## src/rtl/canny_pkg.sv

```systemverilog
// Shared Canny pipeline types: transmitter FSM states, output geometry and a counter-width helper.
`ifndef IM_WIDTH
`define IM_WIDTH 10
`endif
`ifndef IM_HEIGHT
`define IM_HEIGHT 8
`endif

package canny_pkg;

    typedef enum logic [1:0] {
        IDLE   = 2'd0,
        ACTIVE = 2'd1,
        DRAIN  = 2'd2,
        DONE   = 2'd3
    } tx_state_t;

    // Three 3x3 stages each trim one pixel from every border.
    localparam int OUT_W = `IM_WIDTH - 6;
    localparam int OUT_H = `IM_HEIGHT - 6;

    // Bits needed to hold the value n (minimum 1).
    function automatic int cnt_w(input int n);
        int w;
        w = 1;
        while ((1 << w) <= n) w++;
        return w;
    endfunction

endpackage

```

## src/rtl/edge_stream_tx_if.sv

```systemverilog
// Pixel input handshake plus framed output stream of the edge transmitter.
interface edge_stream_tx_if #(
    parameter int NBIT = 8
);
    logic [NBIT-1:0] i_pixel;
    logic            i_pixel_valid;
    logic            o_pixel_ready;
    logic [NBIT-1:0] o_tdata;
    logic            o_tvalid;
    logic            i_tready;
    logic            o_tuser;
    logic            o_tlast;

    modport slave (
        input  i_pixel, i_pixel_valid, i_tready,
        output o_pixel_ready, o_tdata, o_tvalid, o_tuser, o_tlast
    );

    modport master (
        output i_pixel, i_pixel_valid, i_tready,
        input  o_pixel_ready, o_tdata, o_tvalid, o_tuser, o_tlast
    );
endinterface

```

## src/rtl/sync_fifo.sv

```systemverilog
// Single-clock FIFO with show-ahead head word; zero read latency, writes ignored when full.
// Pointers carry one extra wrap bit so full and empty are distinguished without a counter.
module sync_fifo #(
    parameter int NBIT  = 8,
    parameter int DEPTH = 4
) (
    input  logic            clk,
    input  logic            rst_n,
    input  logic            wr_en,
    input  logic [NBIT-1:0] wr_dat,
    input  logic            rd_en,
    output logic [NBIT-1:0] rd_dat,
    output logic            full,
    output logic            empty
);
    localparam int AW = $clog2(DEPTH);

    logic [NBIT-1:0] mem [DEPTH];
    logic [AW:0]     wr_ptr;
    logic [AW:0]     rd_ptr;

    assign empty  = (wr_ptr == rd_ptr);
    assign full   = (wr_ptr[AW] != rd_ptr[AW]) && (wr_ptr[AW-1:0] == rd_ptr[AW-1:0]);
    assign rd_dat = mem[rd_ptr[AW-1:0]];

    always_ff @(posedge clk) begin
        if (!rst_n) begin
            wr_ptr <= '0;
            rd_ptr <= '0;
        end else begin
            if (wr_en && !full)  wr_ptr <= wr_ptr + 1'b1;
            if (rd_en && !empty) rd_ptr <= rd_ptr + 1'b1;
        end
    end

    always_ff @(posedge clk) begin
        if (wr_en && !full) mem[wr_ptr[AW-1:0]] <= wr_dat;
    end
endmodule

```

## src/rtl/edge_stream_tx.sv

```systemverilog
// Buffers thresholded pixels and re-emits them as a framed raster (tuser=SOF, tlast=EOL); 2-cycle latency.
// Input ready depends only on state and FIFO fullness; a stalled output beat holds stable.
module edge_stream_tx
    import canny_pkg::*;
#(
    parameter int NBIT       = 8,
    parameter int OUT_WIDTH  = OUT_W,
    parameter int OUT_HEIGHT = OUT_H,
    parameter int FIFO_DEPTH = 4
) (
    input  logic             i_clk,
    input  logic             i_rst_n,
    input  logic             i_frame_start,
    edge_stream_tx_if.slave  bus,
    output logic             o_frame_done,
    output logic             o_busy
);
    localparam int TOTAL = OUT_WIDTH * OUT_HEIGHT;
    localparam int IN_W  = cnt_w(TOTAL);
    localparam int CW    = cnt_w(OUT_WIDTH - 1);
    localparam int RW    = cnt_w(OUT_HEIGHT - 1);

    tx_state_t       state, state_nxt;
    logic [IN_W-1:0] in_cnt;
    logic [CW-1:0]   col, ld_col;
    logic [RW-1:0]   row, ld_row;
    logic            pixel_ready;
    logic            fifo_wr, fifo_rd, fifo_full, fifo_empty;
    logic [NBIT-1:0] fifo_dat;
    logic            out_vld, out_usr, out_lst;
    logic [NBIT-1:0] out_dat;
    logic            out_acc, start_acc, last_in;

    assign start_acc = (state == IDLE) && i_frame_start;
    assign fifo_wr   = bus.i_pixel_valid && pixel_ready;
    assign last_in   = fifo_wr && (in_cnt == IN_W'(TOTAL - 1));
    assign out_acc   = out_vld && bus.i_tready;
    assign fifo_rd   = !fifo_empty && (!out_vld || out_acc);

    sync_fifo #(.NBIT(NBIT), .DEPTH(FIFO_DEPTH)) u_fifo (
        .clk    (i_clk),
        .rst_n  (i_rst_n),
        .wr_en  (fifo_wr),
        .wr_dat (bus.i_pixel),
        .rd_en  (fifo_rd),
        .rd_dat (fifo_dat),
        .full   (fifo_full),
        .empty  (fifo_empty)
    );

    always_ff @(posedge i_clk) begin
        if (!i_rst_n) state <= IDLE;
        else          state <= state_nxt;
    end

    always_comb begin
        state_nxt = state;
        case (state)
            IDLE:    if (i_frame_start) state_nxt = ACTIVE;
            ACTIVE:  if (last_in) state_nxt = DRAIN;
            DRAIN:   if (fifo_empty && (!out_vld || out_acc)) state_nxt = DONE;
            DONE:    state_nxt = IDLE;
            default: state_nxt = IDLE;
        endcase
    end

    always_comb begin
        pixel_ready  = (state == ACTIVE) && !fifo_full;
        o_frame_done = (state == DONE);
        o_busy       = (state != IDLE);
    end

    // col/row track the beat in (or next into) the output register; the loaded
    // beat's position is the post-accept value so markers line up with the data.
    always_comb begin
        ld_col = col;
        ld_row = row;
        if (out_acc) begin
            if (col == CW'(OUT_WIDTH - 1)) begin
                ld_col = '0;
                ld_row = (row == RW'(OUT_HEIGHT - 1)) ? '0 : row + 1'b1;
            end else begin
                ld_col = col + 1'b1;
            end
        end
    end

    always_ff @(posedge i_clk) begin
        if (!i_rst_n || start_acc) begin
            in_cnt <= '0;
            col    <= '0;
            row    <= '0;
        end else begin
            if (fifo_wr) in_cnt <= in_cnt + 1'b1;
            col <= ld_col;
            row <= ld_row;
        end
    end

    always_ff @(posedge i_clk) begin
        if (!i_rst_n) begin
            out_vld <= 1'b0;
            out_dat <= '0;
            out_usr <= 1'b0;
            out_lst <= 1'b0;
        end else if (fifo_rd) begin
            out_vld <= 1'b1;
            out_dat <= fifo_dat;
            out_usr <= (ld_col == '0) && (ld_row == '0);
            out_lst <= (ld_col == CW'(OUT_WIDTH - 1));
        end else if (out_acc) begin
            out_vld <= 1'b0;
            out_usr <= 1'b0;
            out_lst <= 1'b0;
        end
    end

    assign bus.o_pixel_ready = pixel_ready;
    assign bus.o_tvalid      = out_vld;
    assign bus.o_tdata       = out_dat;
    assign bus.o_tuser       = out_usr;
    assign bus.o_tlast       = out_lst;
endmodule

```

## src/flat_wrapper.sv

```systemverilog
// flat-port wrapper written by rule: the top's interface ports become plain ports
module edge_stream_tx_flat import canny_pkg::*;
#(
    parameter int NBIT       = 8,
    parameter int OUT_WIDTH  = OUT_W,
    parameter int OUT_HEIGHT = OUT_H,
    parameter int FIFO_DEPTH = 4
)
  (i_clk, i_rst_n, i_frame_start, o_frame_done, o_busy, bus_i_pixel, bus_i_pixel_valid, bus_i_tready, bus_o_pixel_ready, bus_o_tdata, bus_o_tvalid, bus_o_tuser, bus_o_tlast);
  edge_stream_tx_if #(.NBIT(NBIT)) bus_i ();
  input  logic i_clk;
  input  logic i_rst_n;
  input  logic i_frame_start;
  output logic o_frame_done;
  output logic o_busy;
  input wire logic [$bits(bus_i.i_pixel)-1:0] bus_i_pixel;
  input wire logic [$bits(bus_i.i_pixel_valid)-1:0] bus_i_pixel_valid;
  input wire logic [$bits(bus_i.i_tready)-1:0] bus_i_tready;
  output wire logic [$bits(bus_i.o_pixel_ready)-1:0] bus_o_pixel_ready;
  output wire logic [$bits(bus_i.o_tdata)-1:0] bus_o_tdata;
  output wire logic [$bits(bus_i.o_tvalid)-1:0] bus_o_tvalid;
  output wire logic [$bits(bus_i.o_tuser)-1:0] bus_o_tuser;
  output wire logic [$bits(bus_i.o_tlast)-1:0] bus_o_tlast;
  assign bus_i.i_pixel = bus_i_pixel;
  assign bus_i.i_pixel_valid = bus_i_pixel_valid;
  assign bus_i.i_tready = bus_i_tready;
  assign bus_o_pixel_ready = bus_i.o_pixel_ready;
  assign bus_o_tdata = bus_i.o_tdata;
  assign bus_o_tvalid = bus_i.o_tvalid;
  assign bus_o_tuser = bus_i.o_tuser;
  assign bus_o_tlast = bus_i.o_tlast;
  edge_stream_tx #(.NBIT(NBIT), .OUT_WIDTH(OUT_WIDTH), .OUT_HEIGHT(OUT_HEIGHT), .FIFO_DEPTH(FIFO_DEPTH)) u_core (.i_clk(i_clk), .i_rst_n(i_rst_n), .i_frame_start(i_frame_start), .bus(bus_i), .o_frame_done(o_frame_done), .o_busy(o_busy));
endmodule
```

## config.mk

```make
export PLATFORM = asap7
export DESIGN_NAME = edge_stream_tx_flat
export DESIGN_NICKNAME = d
export VERILOG_FILES = /design/src/rtl/canny_pkg.sv /design/src/rtl/edge_stream_tx_if.sv /design/src/rtl/sync_fifo.sv /design/src/rtl/edge_stream_tx.sv /design/src/flat_wrapper.sv
export SDC_FILE = /design/constraint.sdc
export NUM_CORES = 1
export LEC_CHECK = 0
export BUFFER_PORTS_ARGS = -buffer_cell BUFx2_ASAP7_75t_R
export CAP_MARGIN = 10
export CORE_MARGIN = 1.2
export CORE_UTILIZATION = 45
export CORNER = TC
export DETAILED_ROUTE_END_ITERATION = 10
export GPL_ROUTABILITY_DRIVEN = 1
export MAX_ROUTING_LAYER = M5
export PLACE_DENSITY = 0.72
export SYNTH_ARGS = -nofsm -noshare
export SYNTH_HDL_FRONTEND = slang
export SYNTH_SLANG_ARGS = --single-unit
```

## constraint.sdc

```tcl
# times in ps, capacitances in fF
create_clock -name i_clk -period 230 [get_ports i_clk]
set_clock_uncertainty 15 [all_clocks]
set_input_delay 0 -clock i_clk [delete_from_list [all_inputs] [get_ports i_clk]]
set_output_delay 0 -clock i_clk [all_outputs]
set_load 1 [all_outputs]
```

# [After elaboration in Yosys (flattened, before gate mapping)]
# Memories as Yosys holds them, arrays and structs flattened. A register that Yosys moved wholly into a read port is not among the register bits.
# Index checks and enable logic that the tools add are counted.
[word_totals] reg_bits=18 out_inout_bits=14 inputBits=13 ram_bits=32 memories=1
[mem_list] memory="u_core.u_fifo.mem" words=4 width=8 read_ports=1 rd_clocked_by_memory_dff=1 write_ports=1 line_no="sync_fifo.sv:18" rtl="logic [NBIT-1:0] mem [DEPTH];"
[classes] n_eq_ne=12 n_reduce_logical=23 n_mux=15 add_sub_neg=5 n_bitwise=1
[op_table] operator="1-bit logical AND" n=11
[op_table] operator="2-bit two-way mux" n=5
[op_table] operator="1-bit two-way mux" n=9
[op_table] operator="2-bit equality test (second input constant)" n=4
[op_table] operator="2-bit case mux with 4 select lines" n=1
[op_table] operator="3-bit by 1-bit adder with 3-bit output (second input constant)" n=2
[op_table] operator="1-bit logical NOT" n=5
[op_table] operator="4-bit by 1-bit adder with 4-bit output (second input constant)" n=1
[op_table] operator="4-bit by 3-bit equality test with 1-bit output (second input constant)" n=1
[op_table] operator="2-bit logical NOT" n=2
[op_table] operator="2-bit by 1-bit != test with 1-bit output (second input constant)" n=2
[op_table] operator="2-bit nonzero test" n=2
[op_table] operator="3-bit equality test" n=1
[op_table] operator="3-bit AND reduction" n=1
[op_table] operator="2-bit by 1-bit adder with 2-bit output (second input constant)" n=1
[op_table] operator="2-bit by 1-bit equality test with 1-bit output (second input constant)" n=1
[op_table] operator="2-bit equality test" n=1
[op_table] operator="1-bit logical OR" n=2
[op_table] operator="2-bit != test (second input constant)" n=1
[op_table] operator="1-bit adder (second input constant)" n=1
[op_table] operator="1-bit != test" n=1
[op_table] operator="1-bit inverter" n=1

# [Depth between registers and ports, before layout]
# Gate-level depths: netlist of run 1.
[logic_depth] depth_word=8 depth_mapped=7

# [Cells and area by module]
# Synthesis of run 1 repeated with hierarchy kept, for this count alone.
[unflattened] hier_cells=336 hier_area_um2=42.297
[modules_own_cells] module="sync_fifo" area_each_um2=28.898 seq_area_each_um2=11.664 n_inst=1 cells_each=226
[modules_own_cells] module="edge_stream_tx" area_each_um2=13.399 seq_area_each_um2=5.832 n_inst=1 cells_each=110

# [Least setup slack after synthesis of run 1]
# Ideal clock, no wire load.
[synth_path] path_type="reg-to-reg" from="register u_core.u_fifo.rd_ptr[1]" to="register u_core.u_fifo.wr_ptr[1]" arrival_time_ps=230.9 stages_incl_launch_ff=7 path_slack_ps=-34.3 t_required_ps=196.7 cell_sequence="DFFHQNx1 > BUFx12f > XOR2x2 > OR3x2 > BUFx2 > AND4x1 > OA21x2"
[synth_via] elab_chain_cells=6
[synth_lines] element="start: declaration" line_no="sync_fifo.sv:20" rtl="logic [AW:0] rd_ptr;"
[synth_lines] element="start signal: assignment" line_no="sync_fifo.sv:32" rtl="if (rd_en && !empty) rd_ptr <= rd_ptr + 1'b1;"
[synth_lines] element="2-bit equality test (*)" line_no="sync_fifo.sv:23" rtl="assign full = (wr_ptr[AW] != rd_ptr[AW]) && (wr_ptr[AW-1:0] == rd_ptr[AW-1:0]);"
[synth_lines] element="1-bit logical AND (*)" line_no="sync_fifo.sv:23"
[synth_lines] element="1-bit logical NOT (*)" line_no="sync_fifo.sv:31, edge_stream_tx.sv:68"
[synth_lines] element="1-bit logical AND" line_no="edge_stream_tx.sv:68" rtl="pixel_ready = (state == ACTIVE) && !fifo_full;"
[synth_lines] element="1-bit logical AND" line_no="edge_stream_tx.sv:35" rtl="assign fifo_wr = bus.i_pixel_valid && pixel_ready;"
[synth_lines] element="1-bit logical AND (*)" line_no="sync_fifo.sv:31" rtl="if (wr_en && !full) wr_ptr <= wr_ptr + 1'b1;"
[synth_lines] element="end signal: assignment" line_no="sync_fifo.sv:31"
[synth_lines] element="end: declaration" line_no="sync_fifo.sv:19" rtl="logic [AW:0] wr_ptr;"
# Every way passes the cells marked *; elsewhere a longest branch is shown, timed or not.
# A chain may end at the register's enable or synchronous reset.

# [Final worst setup path of run 1]
[layout_path] from="register u_core.u_fifo.rd_ptr[2]" to="output bus_o_pixel_ready"
[layout_via] elab_chain_cells=4
[layout_lines] element="1-bit != test" line_no="sync_fifo.sv:23"
[layout_lines] element="1-bit logical AND" line_no="sync_fifo.sv:23"
[layout_lines] element="1-bit logical NOT" line_no="edge_stream_tx.sv:68"
[layout_lines] element="1-bit logical AND" line_no="edge_stream_tx.sv:68"
[layout_lines] element="end: declaration" line_no="flat_wrapper.sv:19" rtl="output wire logic [$bits(bus_i.o_pixel_ready)-1:0] bus_o_pixel_ready;"
# No other way between the ends.

==> results of run 1 <==
worst max-delay path by stage:
stage / to / slack [ps]
final: bus_o_pixel_ready / -43
after global routing: bus_o_pixel_ready / -51
after CTS: bus_o_pixel_ready / -41
after detailed placement: u_core.in_cnt[0] / -30
after global placement: u_core.bus.o_tdata[2] / -29
after floorplan: u_core.u_fifo.wr_ptr[1] / -24
cells in the mapped netlist (all sizes together), types with 2 or more instances:
master	instances	share of area (%)
NOR2	3	0.61
OR2	2	0.41
OR4	2	0.48
OAI21	2	0.55
INV	59	6.1
XNOR2	6	2.3
OR3	13	2.7
OR5	6	1.6
BUF	22	4.7
AND4	28	6.7
AO21	38	8.6
OA211	27	7.4
OA31	3	1.5
NAND2	20	4.2
DFFHQN	58	40
AND5	4	1.1
AND3	20	4.1
NOR3	2	0.75
AOI21	2	0.55
XOR2	3	1.1
OA21	9	2.2
AND2	7	1.4
critical path, delay by kind of cell (launching register included):
family / cells / cell delay (ps)
DFF: 1 / 63
buffers and inverters: 2 / 36
xor gates and xnor gates: 1 / 41
and+or+nand+nor: 2 / 55
per-layer routing:
layer  GRT usage [%]  wire length (um)  vias up
M7                 -                 0        -
M6                 -                 0        0
M5              2.48                24        0
M4              1.77                75       20
M3              13.7               418      204
M2              17.5               376     1811
M1                 -                 -     1387
flip-flops by register name, summed over array words and instances, names as in the netlist:
register              cells
u_core.u_fifo.mem        32
u_core.bus.o_tdata        8
u_core.in_cnt             4
u_core.u_fifo.rd_ptr      3
u_core.u_fifo.wr_ptr      3
u_core.col                2
u_core.state              2
u_core.bus.o_tlast        1
u_core.bus.o_tuser        1
u_core.bus.o_tvalid       1
u_core.row                1
cell families (layout without fill, tap and decap cells):
family | Yosys count | count (layout)
compound gates | 84 | 85
xor+xnor | 9 | 9
buf+inv | 81 | 187
flops | 58 | 58
simple gates | 107 | 107
layout make-up:
cell class | count | area (sq um) | share of cell area [%]
multi-input cells | 201 | 21.7 | 38.9
flip-flops and latches | 58 | 16.9 | 30.3
repair buffers | 112 | 10.9 | 19.5
inverters | 59 | 2.68 | 4.81
well taps | 70 | 2.04 | 3.66
clock buffers | 14 | 1.41 | 2.53
clock inverters | 2 | 0.175 | 0.313
metrics by stage:
| step | TNS [ps] | hold WS (ps) |
|---|---|---|
| 6_report | -1834 | 4.77 |
| 5_1_grt | -2045 | 1.40 |
| 4_1_cts | -1503 | 1.89 |
| 3_5_place_dp | -1243 | 26.5 |
| 3_3_place_gp | -1155 | 26.5 |
| 2_1_floorplan | -1017 | -0.471 |
power by group through the flow:
stage / clock network, uW / logic [uW] / registers [uW]
final: 217 / 437 / 434
after detailed placement: 0 / 374 / 449
after global routing: 227 / 458 / 436
after CTS: 217 / 426 / 433
after global placement: 0 / 369 / 449
after floorplan: 0 / 304 / 442
what timing repair did:
action                                 CTS  global route
setup endpoints to repair               55            55
endpoints found under the hold margin   58             0
pin swaps                               17            16
hold buffers                            35             0
setup buffers                           13             3
gates resized for setup                 33            15
cloned                                   3             2
==> reports/summary.txt, run 1 <==
WORST SETUP PATH
-------------------------------------------------------------------------------------------------
Reg-to-Reg End                                                                       u_core.bus.o_tdata[2]
Highest net fanout along the worst path                                                         2
Worst EP required                                                                          215 ps
CP max stage cell                                                                        DFFHQNx1
Worst reg-to-reg setup slack                                                               -40 ps
Critical Path Start Type                                                                     flop
Critical-path cell list                                                              XNOR2x2 -> OR3x2 -> BUFx6f -> AND2x4 -> BUFx6f
Crit path arrival time                                                                     258 ps
Origin of the critical flop-to-flop path                                             u_core.u_fifo.rd_ptr[0]
R2R cell count                                                                                  6
Crit path top cell by count                                                                BUFx6f
Setup CP Type                                                                             reg2out
Crit. Startpoint                                                                     u_core.u_fifo.rd_ptr[2]
Type of element capturing the critical path                                           output port
Peak per-stage delay on the critical path                                                   63 ps

GLOBAL ROUTE
-------------------------------------------------------------------------------------------------
Maximum number of pins on one net before global-route repair                                   21
Via count of the first global-routing pass                                                  3,066
Total global routing overflow                                                                   0
Global-route wire length before repair                                                    1410 um
Global routing usage summed across all routing layers                                       9.44%

PLACE
-------------------------------------------------------------------------------------------------
Setup WS pre-CTS                                                                         -29.7 ps
Post-detail-place hpwl                                                                     613 um
Final GP Congestion                                                                         0.600
Total placed cells including tap cells                                                        444
Placed cell areas                                                                      47.7 sq um
Count of buffers inserted at the top-level ports                                               26

CELLS AND AREA
-------------------------------------------------------------------------------------------------
Area growth from synthesis to layout                                                        30.7%
Most common cell after layout, fill and taps aside                                          BUFx2
Final core utilization                                                                      61.1%
N_diodes                                                                                        0
Fin cells                                                                                     516
Share of cells above drive strength 1                                                       49.6%
Final nets                                                                                    454
Final-layout fill cell count                                                                  483
Leading cell types in the layout, fill and taps excluded                             BUFx2 (70), DFFHQNx1 (58), INVx1 (55)
Design Area, Final                                                                     55.8 sq um

POWER AND IR DROP
-------------------------------------------------------------------------------------------------
Lkg Pwr                                                                                 0.0592 uW
Power consumption                                                                         1090 uW
Sequential fraction of design power                                                         39.9%
Clock share of power                                                                        19.9%
Portion of total power attributed to combinational logic                                    40.2%
Power density normalized to cell area                                                19,500 nW/um^2
Design internal power                                                                      756 uW
Switching power                                                                            331 uW
Worst vdd ir                                                                              6120 uV
Share of total power consumed by net switching                                              30.4%

ROUTE
-------------------------------------------------------------------------------------------------
Vias after detailed routing                                                                 3,422
Violation count after the first detailed-routing iteration                                     69
Final ANT Viol Nets                                                                             0
Post-detailed-route via-to-cell ratio                                                        6.63
Total detailed-routing wirelength                                                          895 um
DRC Markers                                                                                     0
Total iterations of the first detailed-routing run                                              2
WL per Instance                                                                           1.73 um

LOGIC SYNTHESIS
-------------------------------------------------------------------------------------------------
Xor and xnor area share after synthesis                                                     3.45%
Cells after synthesis                                                                         339
Mapped cell area                                                                       42.7 sq um
Basic-gate share of the synthesized area counting and, or, nand and nor cells               24.2%
Adder-cell area share of the yosys netlist                                                     0%
Syn avg cell area                                                                     0.126 sq um
Register area share after synthesis                                                         39.6%
Number of warning messages in the yosys log                                                     1
Dominant combinational cell family by area after synthesis                           simple AND/OR/NAND/NOR gates
Fraction of registers with async set or reset after synthesis                                  0%
Post-synthesis register bit count                                                              58
Number of distinct library cell variants in the gate-level netlist after synthesis             34
Main synth FF type                                                                       DFFHQNx1
Compound-Gate Fraction of Synth Area                                                        22.0%
Syn Nets                                                                                      352

STA
-------------------------------------------------------------------------------------------------
Normalized max-slew margin                                                                  81.6%
Minimum clock period after layout                                                          273 ps
Number of slew-limit violations in the final report                                             0
Worst Tran Pin Value                                                                      59.0 ps
Fin worst setup slack                                                                    -42.8 ps
Period utilization                                                                           119%
Total of endpoints with negative setup slack in the final report                               55
Final hold vios                                                                                 0
RSZ-0062 raised after global routing                                                          yes
Max frequency                                                                            3670 MHz

FLOORPLAN
-------------------------------------------------------------------------------------------------
Overall die area                                                                        147 sq um
Placement Rows                                                                                 35
Number of primary I/O pins                                                                     27
Die Width                                                                                 12.1 um
Die Height                                                                                12.1 um
Core area                                                                              91.3 sq um
Initial core utilization                                                                    46.8%

CTS
-------------------------------------------------------------------------------------------------
Clock-pin slew of the registers on the worst-case setup and hold paths                      30 ps
TritonCTS buffer count                                                                          9
Maximum level of the CTS H-tree                                                                 3
CTS tree                                                                                     done
Number of sinks on the clock net                                                               58
Insertion delay to the later sink of the worst-skew pair                                    61 ps
Clock tree buffer depth                                                                         2
CTS root buf                                                                                BUFx2

HOLD PATH
-------------------------------------------------------------------------------------------------
Hold Path Depth                                                                                 4
Destination of the worst hold path                                                   u_core.bus.o_tuser
Hold crit path type                                                                        in2reg
Worst Hold Launch                                                                    bus_i_tready

FLOW RUN
-------------------------------------------------------------------------------------------------
Maximum Capacitance Violations                                                                  0

OUTCOME
-------------------------------------------------------------------------------------------------
Failing checks                                                                       setup timing
Run status                                                                           finished with violations

Power figures use the tool's default switching activity.
==> run 2: changes to the inputs <==
--- a/config.mk
+++ b/config.mk
@@ -5,6 +5,7 @@
 export SDC_FILE = /design/constraint.sdc
 export NUM_CORES = 1
 export LEC_CHECK = 0
+export ABC_AREA = 1
 export BUFFER_PORTS_ARGS = -buffer_cell BUFx2_ASAP7_75t_R
 export CAP_MARGIN = 10
 export CORE_MARGIN = 1.2
==> run 2 against run 1 <==
The flow still finishes with violations (setup timing). First-iteration DRC count down 48%. Worst hold slack worse by 1.0 ps. Non-clock buffer count down 8. Maximum frequency down 2.8%. Setup slack worse by 8.0 ps. Total power up 28%.
==> reports/summary.txt, run 2 <==
OUTCOME
-------------------------------------------------------------------------------------------------
Run status                                                                           finished with violations
Failing checks                                                                       setup timing

HOLD PATH
-------------------------------------------------------------------------------------------------
Hold Path Depth                                                                                 6   +2
Hold crit path type                                                                        in2reg

ROUTE
-------------------------------------------------------------------------------------------------
Total detailed-routing wirelength                                                          865 um   -3.4%
Post-detailed-route via-to-cell ratio                                                        5.95   -10%
Final ANT Viol Nets                                                                             0   unchanged
DRC Markers                                                                                     0   unchanged
WL per Instance                                                                           1.60 um   -8.0%
Violation count after the first detailed-routing iteration                                     36   -48%
Vias after detailed routing                                                                 3,226   -5.7%
Total iterations of the first detailed-routing run                                              3   +1

FLOW RUN
-------------------------------------------------------------------------------------------------
Maximum Capacitance Violations                                                                  0   unchanged

POWER AND IR DROP
-------------------------------------------------------------------------------------------------
Lkg Pwr                                                                                 0.0569 uW   -3.9%
Sequential fraction of design power                                                         34.8%   -5.1 points
Power density normalized to cell area                                                22,600 nW/um^2   +16%
Clock share of power                                                                        22.6%   +2.7 points
Design internal power                                                                      915 uW   +21%
Share of total power consumed by net switching                                              34.2%   +3.8 points
Switching power                                                                            476 uW   +44%
Portion of total power attributed to combinational logic                                    42.6%   +2.4 points
Worst vdd ir                                                                              8020 uV   +31%

GLOBAL ROUTE
-------------------------------------------------------------------------------------------------
Total global routing overflow                                                                   0   unchanged
M2 global-route usage                                                                       15.9%   -1.6 points
Busiest layer in global routing                                                                M2
Routing usage on M4                                                                         1.33%   -0.44 points
Fraction of M3 tracks used by global routing                                                13.7%   -0.038 points
Global-route wire length before repair                                                    1450 um   +2.8%
Via count of the first global-routing pass                                                  3,221   +5.1%
Global routing usage summed across all routing layers                                       9.00%   -0.44 points
Maximum number of pins on one net before global-route repair                                   20   -4.8%

CELLS AND AREA
-------------------------------------------------------------------------------------------------
Final-layout fill cell count                                                                  484   +0.21%
N_diodes                                                                                        0   unchanged
Design Area, Final                                                                     61.5 sq um   +10%
Share of cells above drive strength 1                                                       43.6%   -6.0 points
Final core utilization                                                                      60.7%   -0.43 points
Area occupied by multi-input gates                                                     28.1 sq um   +30%
Max reg flops                                                                                  32   unchanged
Register Area                                                                          16.9 sq um   unchanged
Area growth from synthesis to layout                                                        30.2%
Final nets                                                                                    476   +4.8%
Leading cell types in the layout, fill and taps excluded                             BUFx2 (78), DFFHQNx1 (58), INVx1 (53)
Most common cell after layout, fill and taps aside                                          BUFx2

FLOORPLAN
-------------------------------------------------------------------------------------------------
Core area                                                                               101 sq um   +11%
Die Width                                                                                 12.6 um   +4.2%
Initial core utilization                                                                    46.6%   -0.17 points
Overall die area                                                                        160 sq um   +8.5%
Number of primary I/O pins                                                                     27   unchanged
Placement Rows                                                                                 37   +5.7%
Die Height                                                                                12.6 um   +4.2%

LOGIC SYNTHESIS
-------------------------------------------------------------------------------------------------
Post-synthesis register bit count                                                              58   unchanged
Register area share after synthesis                                                         35.8%   -3.8 points
Mapped cell area                                                                       47.2 sq um   +11%
Area share of the largest cell type after synthesis                                         35.8%   -3.8 points
Cell type with the largest total area after synthesis                                    DFFHQNx1
Dominant cell by count in the synthesized netlist                                        DFFHQNx1
Top post-synthesis cells by area                                                     DFFHQNx1 (36%), AO21x1 (8.5%), NAND2x2 (8.3%), NAND3x1 (6.5%), NOR2x1 (5.4%)
Ranking of synthesized cells by instance count                                       DFFHQNx1 (58), INVx1 (55), AO21x1 (46)
Fraction of registers with async set or reset after synthesis                                  0%   unchanged
Number of warning messages in the yosys log                                                     1   unchanged
Syn avg cell area                                                                     0.130 sq um   +3.0%
Cells after synthesis                                                                         364   +7.4%
Number of distinct library cell variants in the gate-level netlist after synthesis             26   -24%
Main synth FF type                                                                       DFFHQNx1
Syn Nets                                                                                      377   +7.1%

WORST SETUP PATH
-------------------------------------------------------------------------------------------------
Setup CP Type                                                                             reg2reg
Crit path arrival time                                                                     317 ps   +59 ps
Type of element capturing the critical path                                                  flop
Worst EP required                                                                          266 ps   +51 ps
Highest net fanout along the worst path                                                        19   +17
Worst reg-to-reg setup slack                                                               -51 ps   -11 ps
Critical Path Start Type                                                                     flop
R2R cell count                                                                                  6   unchanged

PLACE
-------------------------------------------------------------------------------------------------
Count of buffers inserted at the top-level ports                                               26   unchanged
Placed cell areas                                                                      53.2 sq um   +11%
Final GP Congestion                                                                         0.615   +2.5%
Post-detail-place hpwl                                                                     599 um   -2.3%

CTS
-------------------------------------------------------------------------------------------------
Insertion delay to the later sink of the worst-skew pair                                    65 ps   +5 ps
TritonCTS buffer count                                                                          9   unchanged
Clock tree buffer depth                                                                         2   unchanged
CTS tree                                                                                     done
Maximum level of the CTS H-tree                                                                 3   unchanged
Clock-pin slew of the registers on the worst-case setup and hold paths                      34 ps   +4 ps
CTS root buf                                                                                BUFx2
Number of sinks on the clock net                                                               58   unchanged

STA
-------------------------------------------------------------------------------------------------
Final hold vios                                                                                 0   unchanged
Number of slew-limit violations in the final report                                             0   unchanged
Max frequency                                                                            3560 MHz   -2.8%
Period utilization                                                                           122%   +3.5 points
Total of endpoints with negative setup slack in the final report                               56   +1.8%
RSZ-0062 raised after global routing                                                          yes
Fin worst setup slack                                                                    -50.8 ps   -7.99 ps
Normalized max-slew margin                                                                  72.7%   -8.9 points
Minimum clock period after layout                                                          281 ps   +7.99 ps
Worst Tran Pin Value                                                                      87.4 ps   +28.4 ps

-- run 2: changes by cell type after synthesis, sizes merged, moves of 18 or more --
cell,previous run,this run
AND4,28,0
NAND2,20,47
NAND3,0,20
NOR2,3,31
OA211,27,0
OAI21,2,20
-- run 2: path summary, 6_finish.rpt --
kind / to / from
setup reg to reg: u_core.u_fifo.mem[1][5] / u_core.u_fifo.wr_ptr[1]
hold reg to reg: u_core.u_fifo.mem[0][7] / u_core.u_fifo.mem[0][7]
setup / recovery: u_core.u_fifo.mem[1][5] / u_core.u_fifo.wr_ptr[1]
hold / removal: u_core.u_fifo.mem[2][4] / bus_i_pixel[4]
-- run 2: layout make-up --
class | instances | area share [%]
multi-input combinational | 232 | 45.7
sequential | 58 | 27.5
timing repair buffer | 104 | 15.1
inverter | 57 | 4.19
clock buffer | 13 | 3.53
tap | 74 | 3.51
clock inverter | 3 | 0.355
timing repair inverter | 1 | 0.0948
-- run 2: metal layers --
metal  wire [um]  share of wire, %  up-vias
M1             -                 -     1345
M7             0                 0        -
M6             0                 0        0
M4            53               6.1       24
M3           430                50      133
M2           355                41     1724
M5            26               3.0        0
-- run 2: power by group through the flow --
| stage | clock network, uW | registers [uW] | logic (uW) |
|---|---|---|---|
| after floorplan | 0 | 490 | 453 |
| after detailed placement | 0 | 498 | 540 |
| after CTS | 316 | 484 | 585 |
| after global placement | 0 | 498 | 535 |
| final | 314 | 484 | 592 |
| after global routing | 326 | 488 | 622 |
-- run 2: cell families after synthesis --
logic type             count (synthesis)  share of synthesized area, %
AND/OR/NAND/NOR                      137                          32.7
buffers and inverters                 74                          9.41
XOR/XNOR                              11                          3.80
flip-flops                            58                          35.8
AO/OA/AOI/OAI                         84                          18.2
-- run 2: worst max-delay path, stage by stage, from the launching register on --
cell and delay (ps):
DFFHQNx1 70, BUFx5 51, INVx2 25, NOR2x2 14, INVx1 27, OR3x1 42
NAND2x2 12
-- run 2: stage by stage --
stage               std cells  hold WS (ps)  power, uW  setup WS (ps)  setup TNS, ps
floorplan                 364         -8.65        943          -49.6          -2070
global placement          479          15.4       1030          -43.9          -1827
detailed placement        479          15.9       1040          -47.6          -1926
CTS                       540        0.0804       1380          -47.2          -2190
global route              542        -0.100       1440          -56.8          -2795
finish                    542          3.74       1390          -50.8          -2324
-- run 2: timing repair --
item	CTS	global route
gates resized for setup	28	9
gates cloned	1	1
setup endpoints to repair	56	56
hold buffers	43	1
setup buffers	1	0
pin swaps	24	9
endpoints found under the hold margin	49	2
